The PDK used here is ASAP7 with modified .lib files: the timing, capacitance and power values were changed, while the .lef, .gds and wire RC files are unchanged. All results below are for the modified .lib, and differ from what the original PDK gives.

File: config.mk
export PLATFORM = asap7
export DESIGN_NAME = ifm_stream_ctrl
export DESIGN_NICKNAME = d
export VERILOG_FILES = /design/src/rtl/ifm_pkg.sv /design/src/rtl/word_buf2.sv /design/src/rtl/ifm_stream_ctrl.sv
export SDC_FILE = /design/constraint.sdc
export NUM_CORES = 2
export LEC_CHECK = 0
export BUFFER_PORTS_ARGS = -buffer_cell BUFx2_ASAP7_75t_R
export CORE_MARGIN = 0.5
export CORE_UTILIZATION = 30
export CORNER = TC
export CTS_CLUSTER_DIAMETER = 10
export DETAILED_ROUTE_END_ITERATION = 12
export SETUP_SLACK_MARGIN = 10.0
export SYNTH_ARGS = -nofsm -noshare
export SYNTH_HDL_FRONTEND = slang
export SYNTH_SLANG_ARGS = --single-unit
export TC_NLDM_LIB_FILES = /design/modified/asap7sc7p5t_AO_RVT_TT_nldm_211120.lib /design/modified/asap7sc7p5t_INVBUF_RVT_TT_nldm_220122.lib /design/modified/asap7sc7p5t_OA_RVT_TT_nldm_211120.lib /design/modified/asap7sc7p5t_SIMPLE_RVT_TT_nldm_211120.lib /design/modified/asap7sc7p5t_SEQ_RVT_TT_nldm_220123.lib
File: constraint.sdc
# times in ps, capacitances in fF
create_clock -name clk -period 860 [get_ports clk]
set_input_delay 172 -clock clk [delete_from_list [all_inputs] [get_ports clk]]
set_output_delay 172 -clock clk [all_outputs]
set_load 5 [all_outputs]
File: src/rtl/ifm_pkg.sv
// Shared state encoding and width defaults for the IFM stream controller.
package ifm_pkg;

    localparam int unsigned IfmInW  = 512;
    localparam int unsigned IfmOutW = 64;
    localparam int unsigned IfmCntW = 16;

    typedef enum logic [1:0] {
        StIdle,
        StRun,
        StDrain,
        StDone
    } ifm_state_e;

    function automatic int unsigned lanes_of(input int unsigned in_w, input int unsigned out_w);
        return in_w / out_w;
    endfunction

    function automatic int unsigned idx_w_of(input int unsigned lanes);
        return (lanes > 1) ? $clog2(lanes) : 1;
    endfunction

endpackage

File: src/rtl/word_buf2.sv
// Two-entry word FIFO kept as head/tail registers so the head is always a direct flop output.
module word_buf2 #(
    parameter int unsigned W = 512
) (
    input  logic         clk,
    input  logic         rst,
    input  logic         push,
    input  logic         pop,
    input  logic [W-1:0] din,
    output logic [W-1:0] head,
    output logic [1:0]   occupancy
);

    logic [W-1:0] head_q, head_d;
    logic [W-1:0] tail_q, tail_d;
    logic [1:0]   occ_q, occ_d;
    logic         do_push, do_pop;

    always_comb begin
        do_push = push && ((occ_q < 2'd2) || pop);
        do_pop  = pop && (occ_q != 2'd0);
        head_d  = head_q;
        tail_d  = tail_q;
        occ_d   = occ_q;
        unique case ({do_push, do_pop})
            2'b10: begin
                if (occ_q == 2'd0) begin
                    head_d = din;
                end else begin
                    tail_d = din;
                end
                occ_d = occ_q + 2'd1;
            end
            2'b01: begin
                head_d = tail_q;
                occ_d  = occ_q - 2'd1;
            end
            2'b11: begin
                // Occupancy is unchanged; the incoming word lands behind whatever remains.
                if (occ_q == 2'd1) begin
                    head_d = din;
                end else begin
                    head_d = tail_q;
                    tail_d = din;
                end
            end
            default: ;
        endcase
    end

    always_ff @(posedge clk) begin
        if (rst) begin
            head_q <= '0;
            tail_q <= '0;
            occ_q  <= '0;
        end else begin
            head_q <= head_d;
            tail_q <= tail_d;
            occ_q  <= occ_d;
        end
    end

    assign head      = head_q;
    assign occupancy = occ_q;

endmodule

File: src/rtl/ifm_stream_ctrl.sv
// Per-job controller: buffers stream words and walks them out lane by lane to the conv array.
module ifm_stream_ctrl
    import ifm_pkg::*;
#(
    parameter int unsigned IN_W  = IfmInW,
    parameter int unsigned OUT_W = IfmOutW,
    parameter int unsigned CNT_W = IfmCntW
) (
    input  logic             clk,
    input  logic             rst,
    input  logic             conv_start,
    input  logic [CNT_W-1:0] num_words,
    input  logic [IN_W-1:0]  s_tdata,
    input  logic             s_tvalid,
    output logic             s_tready,
    output logic [OUT_W-1:0] lane_data,
    output logic             lane_valid,
    input  logic             lane_ready,
    output logic             lane_last,
    output logic             busy,
    output logic             done
);

    localparam int unsigned LANES = lanes_of(IN_W, OUT_W);
    localparam int unsigned IdxW  = idx_w_of(LANES);
    localparam logic [IdxW-1:0] LastLane = IdxW'(LANES - 1);

    ifm_state_e       state_q, state_d;
    logic [CNT_W-1:0] job_len_q, job_len_d;
    logic [CNT_W-1:0] rx_cnt_q, rx_cnt_d;
    logic [CNT_W-1:0] pop_cnt_q, pop_cnt_d;
    logic [IdxW-1:0]  lane_idx_q, lane_idx_d;

    logic [IN_W-1:0]  head;
    logic [1:0]       occ;
    logic             push, pop, lane_hs, at_last_lane, lane_phase;
    logic [OUT_W-1:0] lane_sel;

    word_buf2 #(
        .W (IN_W)
    ) u_buf (
        .clk       (clk),
        .rst       (rst),
        .push      (push),
        .pop       (pop),
        .din       (s_tdata),
        .head      (head),
        .occupancy (occ)
    );

    // Outputs depend only on registered state, never combinationally on lane_ready.
    always_comb begin
        lane_phase   = (state_q == StRun) || (state_q == StDrain);
        s_tready     = (state_q == StRun) && (occ < 2'd2) && (rx_cnt_q < job_len_q);
        push         = s_tvalid && s_tready;
        lane_valid   = lane_phase && (occ != 2'd0);
        at_last_lane = (lane_idx_q == LastLane);
        lane_last    = lane_valid && at_last_lane && (pop_cnt_q == job_len_q - CNT_W'(1));
        lane_hs      = lane_valid && lane_ready;
        pop          = lane_hs && at_last_lane;
        busy         = (state_q != StIdle);
        done         = (state_q == StDone);

        lane_sel = '0;
        for (int i = 0; i < int'(LANES); i++) begin
            if (lane_idx_q == IdxW'(i)) begin
                lane_sel = head[i*OUT_W +: OUT_W];
            end
        end
        lane_data = lane_valid ? lane_sel : '0;
    end

    always_comb begin
        state_d    = state_q;
        job_len_d  = job_len_q;
        rx_cnt_d   = rx_cnt_q + CNT_W'(push);
        pop_cnt_d  = pop_cnt_q + CNT_W'(pop);
        lane_idx_d = lane_idx_q;
        if (lane_hs) begin
            lane_idx_d = at_last_lane ? '0 : lane_idx_q + IdxW'(1);
        end

        unique case (state_q)
            StIdle: begin
                if (conv_start) begin
                    if (num_words != '0) begin
                        job_len_d  = num_words;
                        rx_cnt_d   = '0;
                        pop_cnt_d  = '0;
                        lane_idx_d = '0;
                        state_d    = StRun;
                    end else begin
                        state_d = StDone;
                    end
                end
            end
            StRun: begin
                if (rx_cnt_d == job_len_q) begin
                    state_d = StDrain;
                end
            end
            StDrain: begin
                if (lane_hs && lane_last) begin
                    state_d = StDone;
                end
            end
            StDone: begin
                state_d = StIdle;
            end
            default: state_d = StIdle;
        endcase
    end

    always_ff @(posedge clk) begin
        if (rst) begin
            state_q    <= StIdle;
            job_len_q  <= '0;
            rx_cnt_q   <= '0;
            pop_cnt_q  <= '0;
            lane_idx_q <= '0;
        end else begin
            state_q    <= state_d;
            job_len_q  <= job_len_d;
            rx_cnt_q   <= rx_cnt_d;
            pop_cnt_q  <= pop_cnt_d;
            lane_idx_q <= lane_idx_d;
        end
    end

endmodule

File: asap7_excerpts/config.mk
# Some lines of asap7/config.mk
# A value set with ?= is a default, which the design's own settings replace.
export DONT_USE_CELLS          = *x1p*_ASAP7* *xp*_ASAP7*
export DONT_USE_CELLS          += SDF* ICG*
export IO_PLACER_H             ?= M4
export IO_PLACER_V             ?= M5
export MIN_ROUTING_LAYER       ?= M2
export MIN_CLK_ROUTING_LAYER   ?= M4
export MAX_ROUTING_LAYER       ?= M7
File: asap7_excerpts/tech.lef
# Some lines of asap7/lef/asap7_tech_1x_201209.lef
LAYER M2
  TYPE ROUTING ;
  DIRECTION HORIZONTAL ;
  WIDTH 0.018 ;
  PITCH 0.045 0.036 ;
END M2
LAYER M3
  TYPE ROUTING ;
  DIRECTION VERTICAL ;
  PITCH 0.036 ;
  WIDTH 0.018 ;
END M3
LAYER M4
  TYPE ROUTING ;
  DIRECTION HORIZONTAL ;
  PITCH 0.048 ;
  WIDTH 0.024 ;
END M4
LAYER M5
  TYPE ROUTING ;
  DIRECTION VERTICAL ;
  PITCH 0.048 ;
  WIDTH 0.024 ;
END M5
LAYER M6
  TYPE ROUTING ;
  DIRECTION HORIZONTAL ;
  PITCH 0.064 ;
  WIDTH 0.032 ;
END M6
LAYER M7
  TYPE ROUTING ;
  DIRECTION VERTICAL ;
  PITCH 0.064 ;
  WIDTH 0.032 ;
  TYPE ROUTING ;
  DIRECTION VERTICAL ;
END M7
# Some lines of asap7/lef/asap7sc7p5t_28_R_1x_220121a.lef
SITE asap7sc7p5t
  CLASS CORE ;
  SIZE 0.054 BY 0.270 ;
END asap7sc7p5t
File: asap7_excerpts/setRC.tcl
# Some lines of asap7/setRC.tcl
# kohm/um and fF/um, for estimates until the routed wires are extracted.
set_layer_rc -layer M2 -resistance 4.62311E-02 -capacitance 1.84542E-01
set_layer_rc -layer M3 -resistance 3.63251E-02 -capacitance 1.53955E-01
set_layer_rc -layer M4 -resistance 2.03083E-02 -capacitance 1.89434E-01
set_layer_rc -layer M5 -resistance 1.93005E-02 -capacitance 1.71593E-01
set_layer_rc -layer M6 -resistance 1.18619E-02 -capacitance 1.76146E-01
set_layer_rc -layer M7 -resistance 1.25311E-02 -capacitance 1.47030E-01
set_wire_rc -signal -resistance 3.23151E-02 -capacitance 1.73323E-01
set_wire_rc -clock -resistance 5.13971E-02 -capacitance 1.44549E-01
File: asap7_excerpts/modified/cells.lib
/* modified .lib: these are not the original PDK's values */
/* Excerpt of the modified library that the flow read. Cells: for some kinds of gate, the type with
   the most total area after synthesis. It also covers part of the worst setup path after layout.
   Delay tables are given for some arcs of that path, cut to the rows and columns near its slews and
   loads. Of an arc's conditions, only those that set its delay on the path are kept. The other
   tables are samples, cut to their first index points. Units and nominal conditions, the same in
   each file, are given once. Everything else is left out. */
/* /design/modified/asap7sc7p5t_AO_RVT_TT_nldm_211120.lib (modified) */
library (asap7sc7p5t_AO_RVT_TT_nldm_211120) {
  delay_model : table_lookup;
  capacitive_load_unit (1,ff);
  leakage_power_unit : "1pW";
  time_unit : "1ps";
  voltage_unit : "1V";
  input_threshold_pct_fall : 50;
  input_threshold_pct_rise : 50;
  nom_voltage : 0.7;
  output_threshold_pct_fall : 50;
  output_threshold_pct_rise : 50;
  slew_lower_threshold_pct_fall : 10;
  slew_lower_threshold_pct_rise : 10;
  slew_upper_threshold_pct_fall : 90;
  slew_upper_threshold_pct_rise : 90;
  lu_table_template (delay_template_7x7_x1) {
    variable_1 : input_net_transition;
    variable_2 : total_output_net_capacitance;
  }
  power_lut_template (power_template_7x7_x1) {
    variable_1 : input_transition_time;
    variable_2 : total_output_net_capacitance;
  }
  cell (AO21x1_ASAP7_75t_R) {
    area : 0.08748;
    leakage_power () {
      value : 177.146;
    }
    pin (Y) {
      direction : output;
      function : "(A1 * A2) + (B)";
      timing () {
        related_pin : "A1";
        timing_sense : positive_unate;
        timing_type : combinational;
        cell_rise (delay_template_7x7_x1) {
          index_1 ("5, 10");
          index_2 ("0.72, 1.44");
          values ( \
            "29.2816, 35.0288", \
            "31.2273, 36.9717" \
          );
        }
      }
      internal_power () {
        related_pin : "B";
        when : "(!A1 * !A2)";
        rise_power (power_template_7x7_x1) {
          index_1 ("5, 10");
          index_2 ("0.72, 1.44");
          values ( \
            "0.0970291, 0.100921", \
            "0.0930355, 0.0967075" \
          );
        }
      }
    }
    pin (A1) {
      direction : input;
      capacitance : 0.4337;
    }
    pin (A2) {
      direction : input;
      capacitance : 0.444616;
    }
    pin (B) {
      direction : input;
      capacitance : 0.445175;
    }
  }
}
/* /design/modified/asap7sc7p5t_INVBUF_RVT_TT_nldm_220122.lib (modified) */
library (asap7sc7p5t_INVBUF_RVT_TT_nldm_211120) {
  lu_table_template (delay_template_7x7_x1) {
    variable_1 : input_net_transition;
    variable_2 : total_output_net_capacitance;
  }
  power_lut_template (power_template_7x7_x1) {
    variable_1 : input_transition_time;
    variable_2 : total_output_net_capacitance;
  }
  cell (BUFx12f_ASAP7_75t_R) {
    area : 0.26244;
    pin (Y) {
      direction : output;
      function : "A";
      timing () {
        related_pin : "A";
        timing_sense : positive_unate;
        timing_type : combinational;
        cell_fall (delay_template_7x7_x1) {
          index_1 ("20, 40, 80, 160");
          index_2 ("11.52, 23.04");
          values ( \
            "38.3691, 44.6565", \
            "48.0398, 54.501", \
            "61.429, 68.1806", \
            "79.7133, 87.0974" \
          );
        }
      }
    }
    pin (A) {
      direction : input;
      capacitance : 2.81146;
    }
  }
  cell (BUFx2_ASAP7_75t_R) {
    area : 0.0729;
    leakage_power () {
      value : 103.684;
    }
    pin (Y) {
      direction : output;
      function : "A";
      internal_power () {
        related_pin : "A";
        rise_power (power_template_7x7_x1) {
          index_1 ("5, 10");
          index_2 ("1.44, 2.88, 5.76");
          values ( \
            "0.144248, 0.151146, 0.157375", \
            "0.141223, 0.147548, 0.154602" \
          );
        }
      }
    }
    pin (A) {
      direction : input;
      capacitance : 0.641135;
    }
  }
  cell (BUFx6f_ASAP7_75t_R) {
    area : 0.1458;
    pin (Y) {
      direction : output;
      function : "A";
      timing () {
        related_pin : "A";
        timing_sense : positive_unate;
        timing_type : combinational;
        cell_fall (delay_template_7x7_x1) {
          index_1 ("40, 80, 160");
          index_2 ("5.76, 11.52, 23.04");
          values ( \
            "47.3637, 53.6016, 64.4184", \
            "60.9813, 67.4795, 78.5765", \
            "79.4499, 86.555, 98.1546" \
          );
        }
      }
    }
    pin (A) {
      direction : input;
      capacitance : 1.44344;
    }
  }
  cell (INVx1_ASAP7_75t_R) {
    area : 0.04374;
    leakage_power () {
      value : 37.8575;
    }
    pin (Y) {
      direction : output;
      function : "!A";
    }
    pin (A) {
      direction : input;
      capacitance : 0.526939;
    }
  }
  cell (INVx5_ASAP7_75t_R) {
    area : 0.10206;
    pin (Y) {
      direction : output;
      function : "!A";
      timing () {
        related_pin : "A";
        timing_sense : negative_unate;
        timing_type : combinational;
        cell_rise (delay_template_7x7_x1) {
          index_1 ("10, 20, 40");
          index_2 ("11.52, 23.04");
          values ( \
            "19.8625, 32.1391", \
            "24.8574, 36.9951", \
            "33.6102, 47.2711" \
          );
        }
      }
    }
    pin (A) {
      direction : input;
      capacitance : 2.47137;
    }
  }
}
/* /design/modified/asap7sc7p5t_OA_RVT_TT_nldm_211120.lib (modified) */
library (asap7sc7p5t_OA_RVT_TT_nldm_211120) {
  lu_table_template (delay_template_7x7_x1) {
    variable_1 : input_net_transition;
    variable_2 : total_output_net_capacitance;
  }
  cell (OA211x2_ASAP7_75t_R) {
    area : 0.11664;
    leakage_power () {
      value : 171.122;
    }
    pin (Y) {
      direction : output;
      function : "(A1 * B * C) + (A2 * B * C)";
      timing () {
        related_pin : "B";
        timing_sense : positive_unate;
        timing_type : combinational;
        when : "(A1 * A2 * C)";
        cell_fall (delay_template_7x7_x1) {
          index_1 ("20, 40");
          index_2 ("1.44, 2.88, 5.76");
          values ( \
            "68.2309, 75.0703, 86.0072", \
            "81.1373, 87.8863, 98.9097" \
          );
        }
      }
    }
    pin (A1) {
      direction : input;
      capacitance : 0.463687;
    }
    pin (A2) {
      direction : input;
      capacitance : 0.491063;
    }
    pin (B) {
      direction : input;
      capacitance : 0.374121;
    }
    pin (C) {
      direction : input;
      capacitance : 0.384231;
    }
  }
}
/* /design/modified/asap7sc7p5t_SIMPLE_RVT_TT_nldm_211120.lib (modified) */
library (asap7sc7p5t_SIMPLE_RVT_TT_nldm_211120) {
  lu_table_template (delay_template_7x7_x1) {
    variable_1 : input_net_transition;
    variable_2 : total_output_net_capacitance;
  }
  cell (AND2x2_ASAP7_75t_R) {
    area : 0.08748;
    leakage_power () {
      value : 116.833;
    }
    pin (Y) {
      direction : output;
      function : "(A * B)";
      timing () {
        related_pin : "A";
        timing_sense : positive_unate;
        timing_type : combinational;
        cell_rise (delay_template_7x7_x1) {
          index_1 ("5, 10");
          index_2 ("1.44, 2.88, 5.76");
          values ( \
            "25.3119, 29.9793, 38.0887", \
            "26.8897, 31.5431, 39.6836" \
          );
        }
      }
    }
    pin (A) {
      direction : input;
      capacitance : 0.570325;
    }
    pin (B) {
      direction : input;
      capacitance : 0.62106;
    }
  }
  cell (NAND2x1_ASAP7_75t_R) {
    area : 0.08748;
    leakage_power () {
      value : 127.73;
    }
    pin (Y) {
      direction : output;
      function : "(!A) + (!B)";
      timing () {
        related_pin : "B";
        timing_sense : negative_unate;
        timing_type : combinational;
        cell_fall (delay_template_7x7_x1) {
          index_1 ("40, 80");
          index_2 ("1.44, 2.88, 5.76, 11.52");
          values ( \
            "23.9969, 32.8973, 46.5117, 70.0557", \
            "30.3708, 42.629, 61.1326, 89.1875" \
          );
        }
      }
    }
    pin (A) {
      direction : input;
      capacitance : 1.13871;
    }
    pin (B) {
      direction : input;
      capacitance : 1.13888;
    }
  }
  cell (NOR2x1_ASAP7_75t_R) {
    area : 0.08748;
    leakage_power () {
      value : 78.7803;
    }
    pin (Y) {
      direction : output;
      function : "(!A * !B)";
      timing () {
        related_pin : "A";
        timing_sense : negative_unate;
        timing_type : combinational;
        cell_rise (delay_template_7x7_x1) {
          index_1 ("5, 10, 20");
          index_2 ("0.72, 1.44");
          values ( \
            "10.2557, 13.356", \
            "11.9173, 15.042", \
            "14.5553, 18.0323" \
          );
        }
      }
    }
    pin (A) {
      direction : input;
      capacitance : 1.19162;
    }
    pin (B) {
      direction : input;
      capacitance : 1.21044;
    }
  }
  cell (OR3x1_ASAP7_75t_R) {
    area : 0.08748;
    leakage_power () {
      value : 81.0049;
    }
    pin (Y) {
      direction : output;
      function : "(A) + (B) + (C)";
      timing () {
        related_pin : "C";
        timing_sense : positive_unate;
        timing_type : combinational;
        cell_fall (delay_template_7x7_x1) {
          index_1 ("20, 40, 80");
          index_2 ("1.44, 2.88");
          values ( \
            "47.6134, 55.7315", \
            "52.7143, 60.8886", \
            "60.1599, 68.618" \
          );
        }
      }
    }
    pin (A) {
      direction : input;
      capacitance : 0.63883;
    }
    pin (B) {
      direction : input;
      capacitance : 0.597307;
    }
    pin (C) {
      direction : input;
      capacitance : 0.597616;
    }
  }
  cell (XNOR2x2_ASAP7_75t_R) {
    area : 0.16038;
    leakage_power () {
      value : 262.556;
    }
    pin (Y) {
      direction : output;
      function : "(A * B) + (!A * !B)";
      timing () {
        related_pin : "A";
        timing_sense : positive_unate;
        timing_type : combinational;
        when : "B";
        cell_rise (delay_template_7x7_x1) {
          index_1 ("5, 10, 20");
          index_2 ("1.44, 2.88, 5.76");
          values ( \
            "21.2269, 24.8092, 30.9613", \
            "22.3461, 25.928, 32.0812", \
            "24.5253, 28.0953, 34.2257" \
          );
        }
      }
    }
    pin (A) {
      direction : input;
      capacitance : 0.914296;
    }
    pin (B) {
      direction : input;
      capacitance : 0.883927;
    }
  }
}
/* /design/modified/asap7sc7p5t_SEQ_RVT_TT_nldm_220123.lib (modified) */
library (asap7sc7p5t_SEQ_RVT_TT_nldm_220123) {
  lu_table_template (delay_template_7x7) {
    variable_1 : input_net_transition;
    variable_2 : total_output_net_capacitance;
  }
  power_lut_template (passive_power_template_7x1) {
    variable_1 : input_transition_time;
  }
  cell (DFFHQNx1_ASAP7_75t_R) {
    area : 0.2916;
    leakage_power () {
      value : 218.25;
    }
    pin (QN) {
      direction : output;
      function : "IQN";
    }
    pin (CLK) {
      direction : input;
      capacitance : 0.569683;
      internal_power () {
        when : "(!D * !QN)";
        fall_power (passive_power_template_7x1) {
          index_1 ("5, 10");
          values ( \
            "0.745988, 0.741527" \
          );
        }
      }
    }
    pin (D) {
      direction : input;
      capacitance : 0.670586;
    }
    ff (IQN,IQNN) {
      clocked_on : "CLK";
      next_state : "!D";
    }
  }
  cell (DFFHQNx3_ASAP7_75t_R) {
    area : 0.32076;
    pin (QN) {
      direction : output;
      function : "IQN";
      timing () {
        related_pin : "CLK";
        timing_sense : non_unate;
        timing_type : rising_edge;
        cell_fall (delay_template_7x7) {
          index_1 ("20, 40, 80");
          index_2 ("1.44, 2.88");
          values ( \
            "123.755, 132.382", \
            "133.716, 142.343", \
            "147.444, 156.03" \
          );
        }
      }
    }
    pin (CLK) {
      direction : input;
      capacitance : 0.570314;
    }
    pin (D) {
      direction : input;
      capacitance : 0.670416;
    }
    ff (IQN,IQNN) {
      clocked_on : "CLK";
      next_state : "!D";
    }
  }
}
# results with the modified .lib
* The excerpt's cells in the synthesized netlist
** Instances and area
- DFFHQNx1 :: count 1079, area of all instances 314.636 um2
- AO21x1 :: count 1094, area of all instances 95.703 um2
- BUFx2 :: count 972, area of all instances 70.859 um2
- OA211x2 :: count 584, area of all instances 68.118 um2
- NAND2x1 :: count 555, area of all instances 48.551 um2
- NOR2x1 :: count 535, area of all instances 46.802 um2
- AND2x2 :: count 93, area of all instances 8.136 um2
- XNOR2x2 :: count 35, area of all instances 5.613 um2
- OR3x1 :: count 55, area of all instances 4.811 um2
- BUFx6f :: count 31, area of all instances 4.520 um2
- INVx1 :: count 71, area of all instances 3.106 um2
- BUFx12f :: count 3, area of all instances 0.787 um2
- types not in the excerpt (24) :: count 977, area of all instances 117.588 um2
- total :: count 6084, area of all instances 789.230 um2

* Slew, load and delay along the final worst setup path
With extracted wires. A load is pins plus wire; the timer also models wire resistance, so a delay can differ from the table's value at that load.
** Launch
- Path type :: register to output
- Clock arrival at the launching flip-flop :: 182.0 ps
** Arcs
- DFFHQNx3 :: timing arc CLK->QN, transitions rise->fall, input wire delay 0.0 ps, slew at the input 28.7 ps, load 2.84 fF, cell delay 136.4 ps, arrival at the output 318.4 ps
- BUFx12f :: timing arc A->Y, transitions fall->fall, input wire delay 0.2 ps, slew at the input 55.0 ps, load 22.26 fF, cell delay 56.9 ps, arrival at the output 375.5 ps
- INVx5 :: timing arc A->Y, transitions fall->rise, input wire delay 4.3 ps, slew at the input 38.1 ps, load 14.78 fF, cell delay 35.3 ps, arrival at the output 415.1 ps
- NAND2x1 :: timing arc B->Y, transitions rise->fall, input wire delay 3.5 ps, slew at the input 49.2 ps, load 3.09 fF, cell delay 36.1 ps, arrival at the output 454.7 ps
- BUFx6f :: timing arc A->Y, transitions fall->fall, input wire delay 0.3 ps, slew at the input 46.5 ps, load 12.50 fF, cell delay 53.1 ps, arrival at the output 508.1 ps
- OA22x2 :: timing arc A2->Y, transitions fall->fall, input wire delay 8.0 ps, slew at the input 42.7 ps, load 3.03 fF, cell delay 67.4 ps, arrival at the output 583.4 ps
- OA211x2 :: timing arc B->Y, transitions fall->fall, input wire delay 1.3 ps, slew at the input 34.1 ps, load 0.65 fF, cell delay 73.6 ps, arrival at the output 658.3 ps
- OR3x1 :: timing arc C->Y, transitions fall->fall, input wire delay 0.0 ps, slew at the input 25.6 ps, load 1.84 fF, cell delay 51.2 ps, arrival at the output 709.5 ps
- INVx1 :: timing arc A->Y, transitions fall->rise, input wire delay 0.4 ps, slew at the input 31.4 ps, load 0.77 fF, cell delay 19.0 ps, arrival at the output 728.8 ps
- BUFx2 :: timing arc A->Y, transitions rise->rise, input wire delay 0.0 ps, slew at the input 20.6 ps, load 5.24 fF, cell delay 48.8 ps, arrival at the output 777.7 ps
** End of the path
- Arrival :: 778.1 ps
- Data required time :: 688.0 ps
- Setup slack :: -90.1 ps

# results with the modified .lib
==> impl_metrics.json <==
{
  "status": "finished with violations",
  "failed_checks": "slew limit, setup timing",
  "post_synth_fa_ha_maj_area_fraction_pct": 0,
  "power.leakage_nw": 835,
  "post-dp-hpwl_microns": 17700,
  "detail_route.wl_per_cell_microns": 3.73,
  "synthesis.yosys.warnings": 1,
  "hold_path.class": "primary input to flip-flop",
  "m4WireLength_microns": 2340,
  "die_w_microns": 52.3,
  "synthesis.nets": 6617,
  "grt.overflow.total": 0,
  "worst-endpoint-required_ps": 688,
  "worst_setup_path_start_kind": "flip-flop",
  "synth_xor_area_share_pct": 1.04,
  "critical_path.reg2reg.endpoint": "u_buf.tail_q[139]",
  "post-place-cells": 6386,
  "setup_viol": 65,
  "worst-r2r-cell-count": 9,
  "whs_path_depth": 2,
  "finalWorstPathRequiredPeriod_ps": 950,
  "power.ir.vdd_worst_v": 0.00254,
  "timing_hold_violations_final": 0,
  "htree_num_levels": 3,
  "synthesis_to_layout_area_growth_pct": 8.63,
  "port-buffer-count": 601,
  "core-area_sq_um": 2620,
  "via_per_inst": 8.37,
  "synth_compound_gate_area_share_pct": 33.0,
  "critical_path_peak_fanout": 13,
  "first_iter_violations": 1667,
  "finalMaxSlewViolations": 20,
  "initial_core_util_pct": 30.2,
  "achievable_frequency_mhz": 1050,
  "worst_slack_ps": -90.1,
  "setup.reg_to_reg.worst_slack_ps": 15,
  "io-pin-count": 602,
  "synth_comb_area_leader": "compound AO/OA/AOI/OAI gates",
  "worst_skew_pair.late_latency_ps": 187,
  "final_min_period_over_clock_period_pct": 110,
  "first_global_vias": 48569,
  "yosys_reg_bits": 1079,
  "place_worst_setup_slack_ps": 11.9,
  "clock_tree_from_tritoncts": "built",
  "pwr_density_cell_nw_per_um2": 6650,
  "gr-usage-all-layers_pct": 10.3,
  "clock_tree.buffer_depth": 3,
  "fraction_of_layout_instances_using_a_drive_strength_above_1_pct": 30.9,
  "maximum_number_of_pins_on_one_net_before_global_route_repair": 131,
  "postLayoutCoreUtil_pct": 32.8,
  "clock_tree.root_cell": "BUFx16f",
  "post_synth.cell_area_avg_sq_um": 0.130,
  "grt_pass1_wl_microns": 33100,
  "final_cell_area_sq_um": 857,
  "nets": 6481,
  "fp.dieArea_sq_um": 2730,
  "route.detailed.drc": 0,
  "synth_cell_type_count": 36,
  "place.gp.congestion": 0.576,
  "drt-m2-wl_microns": 8660,
  "max_cap_viol_count": 0,
  "drt_wl_total_microns": 24600,
  "dpl-instance-area_sq_um": 793,
  "drt_first_pass_iters": 4,
  "finalNonFillerCells": 6577,
  "num_antenna_cells": 0,
  "postRouteAntennaNets": 0,
  "timing.critical_path.arrival_ps": 778,
  "fp-row-count": 189,
  "die_y_microns": 52.3,
  "grt_setup_unrepaired": "yes",
  "worstSetupPathType": "flip-flop to primary output",
  "cts_made_buffers": 73,
  "setup.worst_path.end_class": "primary output",
  "m3WireLength_microns": 11300,
  "critical_path.reg2reg.startpoint": "job_len_q[3]",
  "cts_sinks": 1079,
  "cts.reportedPaths.clkPinSlew_ps": 33,
  "hp-start": "s_tdata[487]",
  "syn_area_sq_um": 789,
  "syn_inst_count": 6084,
  "hold_path_end": "u_buf.tail_q[487]",
  "hold_ws_ps": 36.5,
  "dr_total_vias": 55036,
  "ys_seq_area_share_pct": 39.9,
  "post_cts_hold_buffer_count": 0,
  "worst_clock_skew_ps": 21.4,
  "synth_simple_gate_area_share_pct": 15.2,
  "timing.max_slew.rel_slack_pct": -0.564,
  "worst-slew-pin-transition_ps": 322
}
[state kept, by name, indices dropped and copies added (netlist names)]
name             flops
job_len_q           16
u_buf.tail_q       512
u_buf.occupancy      2
lane_idx_q           3
u_buf.head         512
rx_cnt_q            16
state_q              2
pop_cnt_q           16
[worst max path at each step]
stage	startpoint	end	slack, ps	cells after the start
after detailed placement	job_len_q[13]	u_buf.tail_q[433]	12	9
after global routing	lane_idx_q[1]	lane_data[31]	-116	9
after floorplan	rx_cnt_q[14]	u_buf.tail_q[100]	73	12
after CTS	lane_idx_q[1]	lane_data[62]	-117	8
final	lane_idx_q[1]	lane_data[16]	-90	9
after global placement	job_len_q[13]	u_buf.tail_q[92]	21	9
[worst max-delay path, cell delays in order, from the launching register on]
cell      delay, ps
DFFHQNx3        136
BUFx12f          57
INVx5            35
NAND2x1          36
BUFx6f           53
OA22x2           67
OA211x2          74
OR3x1            51
INVx1            19
BUFx2            49
[cell families (layout without fill, tap and decap cells)]
family / count (synthesis) / count (layout)
AO/OA/AOI/OAI: 2442 / 2442
flip-flops: 1079 / 1079
buffers and inverters: 1149 / 1072
XOR/XNOR: 51 / 51
AND/OR/NAND/NOR: 1363 / 1364
[cells in the mapped netlist]
master	n	share of area [%]
AND3x1	51	0.57
AO221x1	3	0.055
BUFx6f	31	0.57
AO211x2	4	0.12
OAI22x1	129	2.4
OA22x2	54	1.0
OR3x1	55	0.61
BUFx3	71	0.79
OA21x2	4	0.052
OAI21x1	13	0.19
XNOR2x2	35	0.71
OA211x2	584	8.6
AO21x1	1094	12
NAND2x1	555	6.2
AO22x1	6	0.10
INVx1	71	0.39
OR2x2	13	0.14
AND2x2	93	1.0
OR5x1	6	0.089
XNOR2x1	1	0.022
AND5x1	8	0.12
BUFx4f	1	0.015
XOR2x2	15	0.30
OA222x2	20	0.44
AOI22x1	2	0.037
AO32x1	3	0.044
OR4x1	38	0.49
DFFHQNx1	1079	40
NOR2x1	535	5.9
AOI211x1	5	0.11
AO21x2	1	0.013
BUFx12f	3	0.10
BUFx2	972	9.0
OA221x2	1	0.030
AND4x1	9	0.12
AOI21x1	519	7.7
[what timing repair did]
item / in CTS / in global routing
setup buffers: 19 / 13
endpoints found under the setup margin: 218 / 338
cloned: 11 / 13
pin swaps: 37 / 33
resized for setup: 159 / 57
[cell usage in the layout, fill, tap and decap left out, drive strengths merged, types with 15 or more instances in the layout]
cell type	count
OA211	584
AOI21	519
OR3	55
AND2	93
XOR2	15
CKINVDC	31
XNOR2	36
NOR2	535
OR4	38
OAI22	129
AO21	1095
AND3	51
NAND2	555
BUF	956
DFFHQN	1079
INV	85
OA22	54
OA222	20
[routing by layer]
layer	vias up	track usage (%)	share of wire, %
M4	603	3.08	9.5
M1	20433	-	-
M7	-	0	0
M6	0	0	0.053
M5	4	5.99	9.3
M3	3084	19.7	46
M2	30912	21.7	35
[through the flow]
step           power (W)  setup TNS (ps)
2_1_floorplan    0.00393               0
3_3_place_gp     0.00410               0
3_5_place_dp     0.00411               0
4_1_cts          0.00570           -6676
5_1_grt          0.00583           -6658
6_report         0.00570           -4651
[report_power, final]
group | internal (W) | total, W | switching, W
combinational | 0.000609 | 0.00127 | 0.000663
clock | 0.000872 | 0.00165 | 0.000777
sequential | 0.00260 | 0.00278 | 0.000179
total | 0.00408 | 0.00570 | 0.00162
[layout make-up]
cell class | instances | area, sq um
Timing Repair Buffer | 866 | 81.6
Inverter | 71 | 3.34
Fill cell | 11442 | 1760
Tap cell | 569 | 16.6
Clock buffer | 90 | 36.4
Clock inverter | 45 | 14.6
Sequential cell | 1079 | 315
Multi-Input combinational cell | 3857 | 390
(Power assumes the default switching activity.)
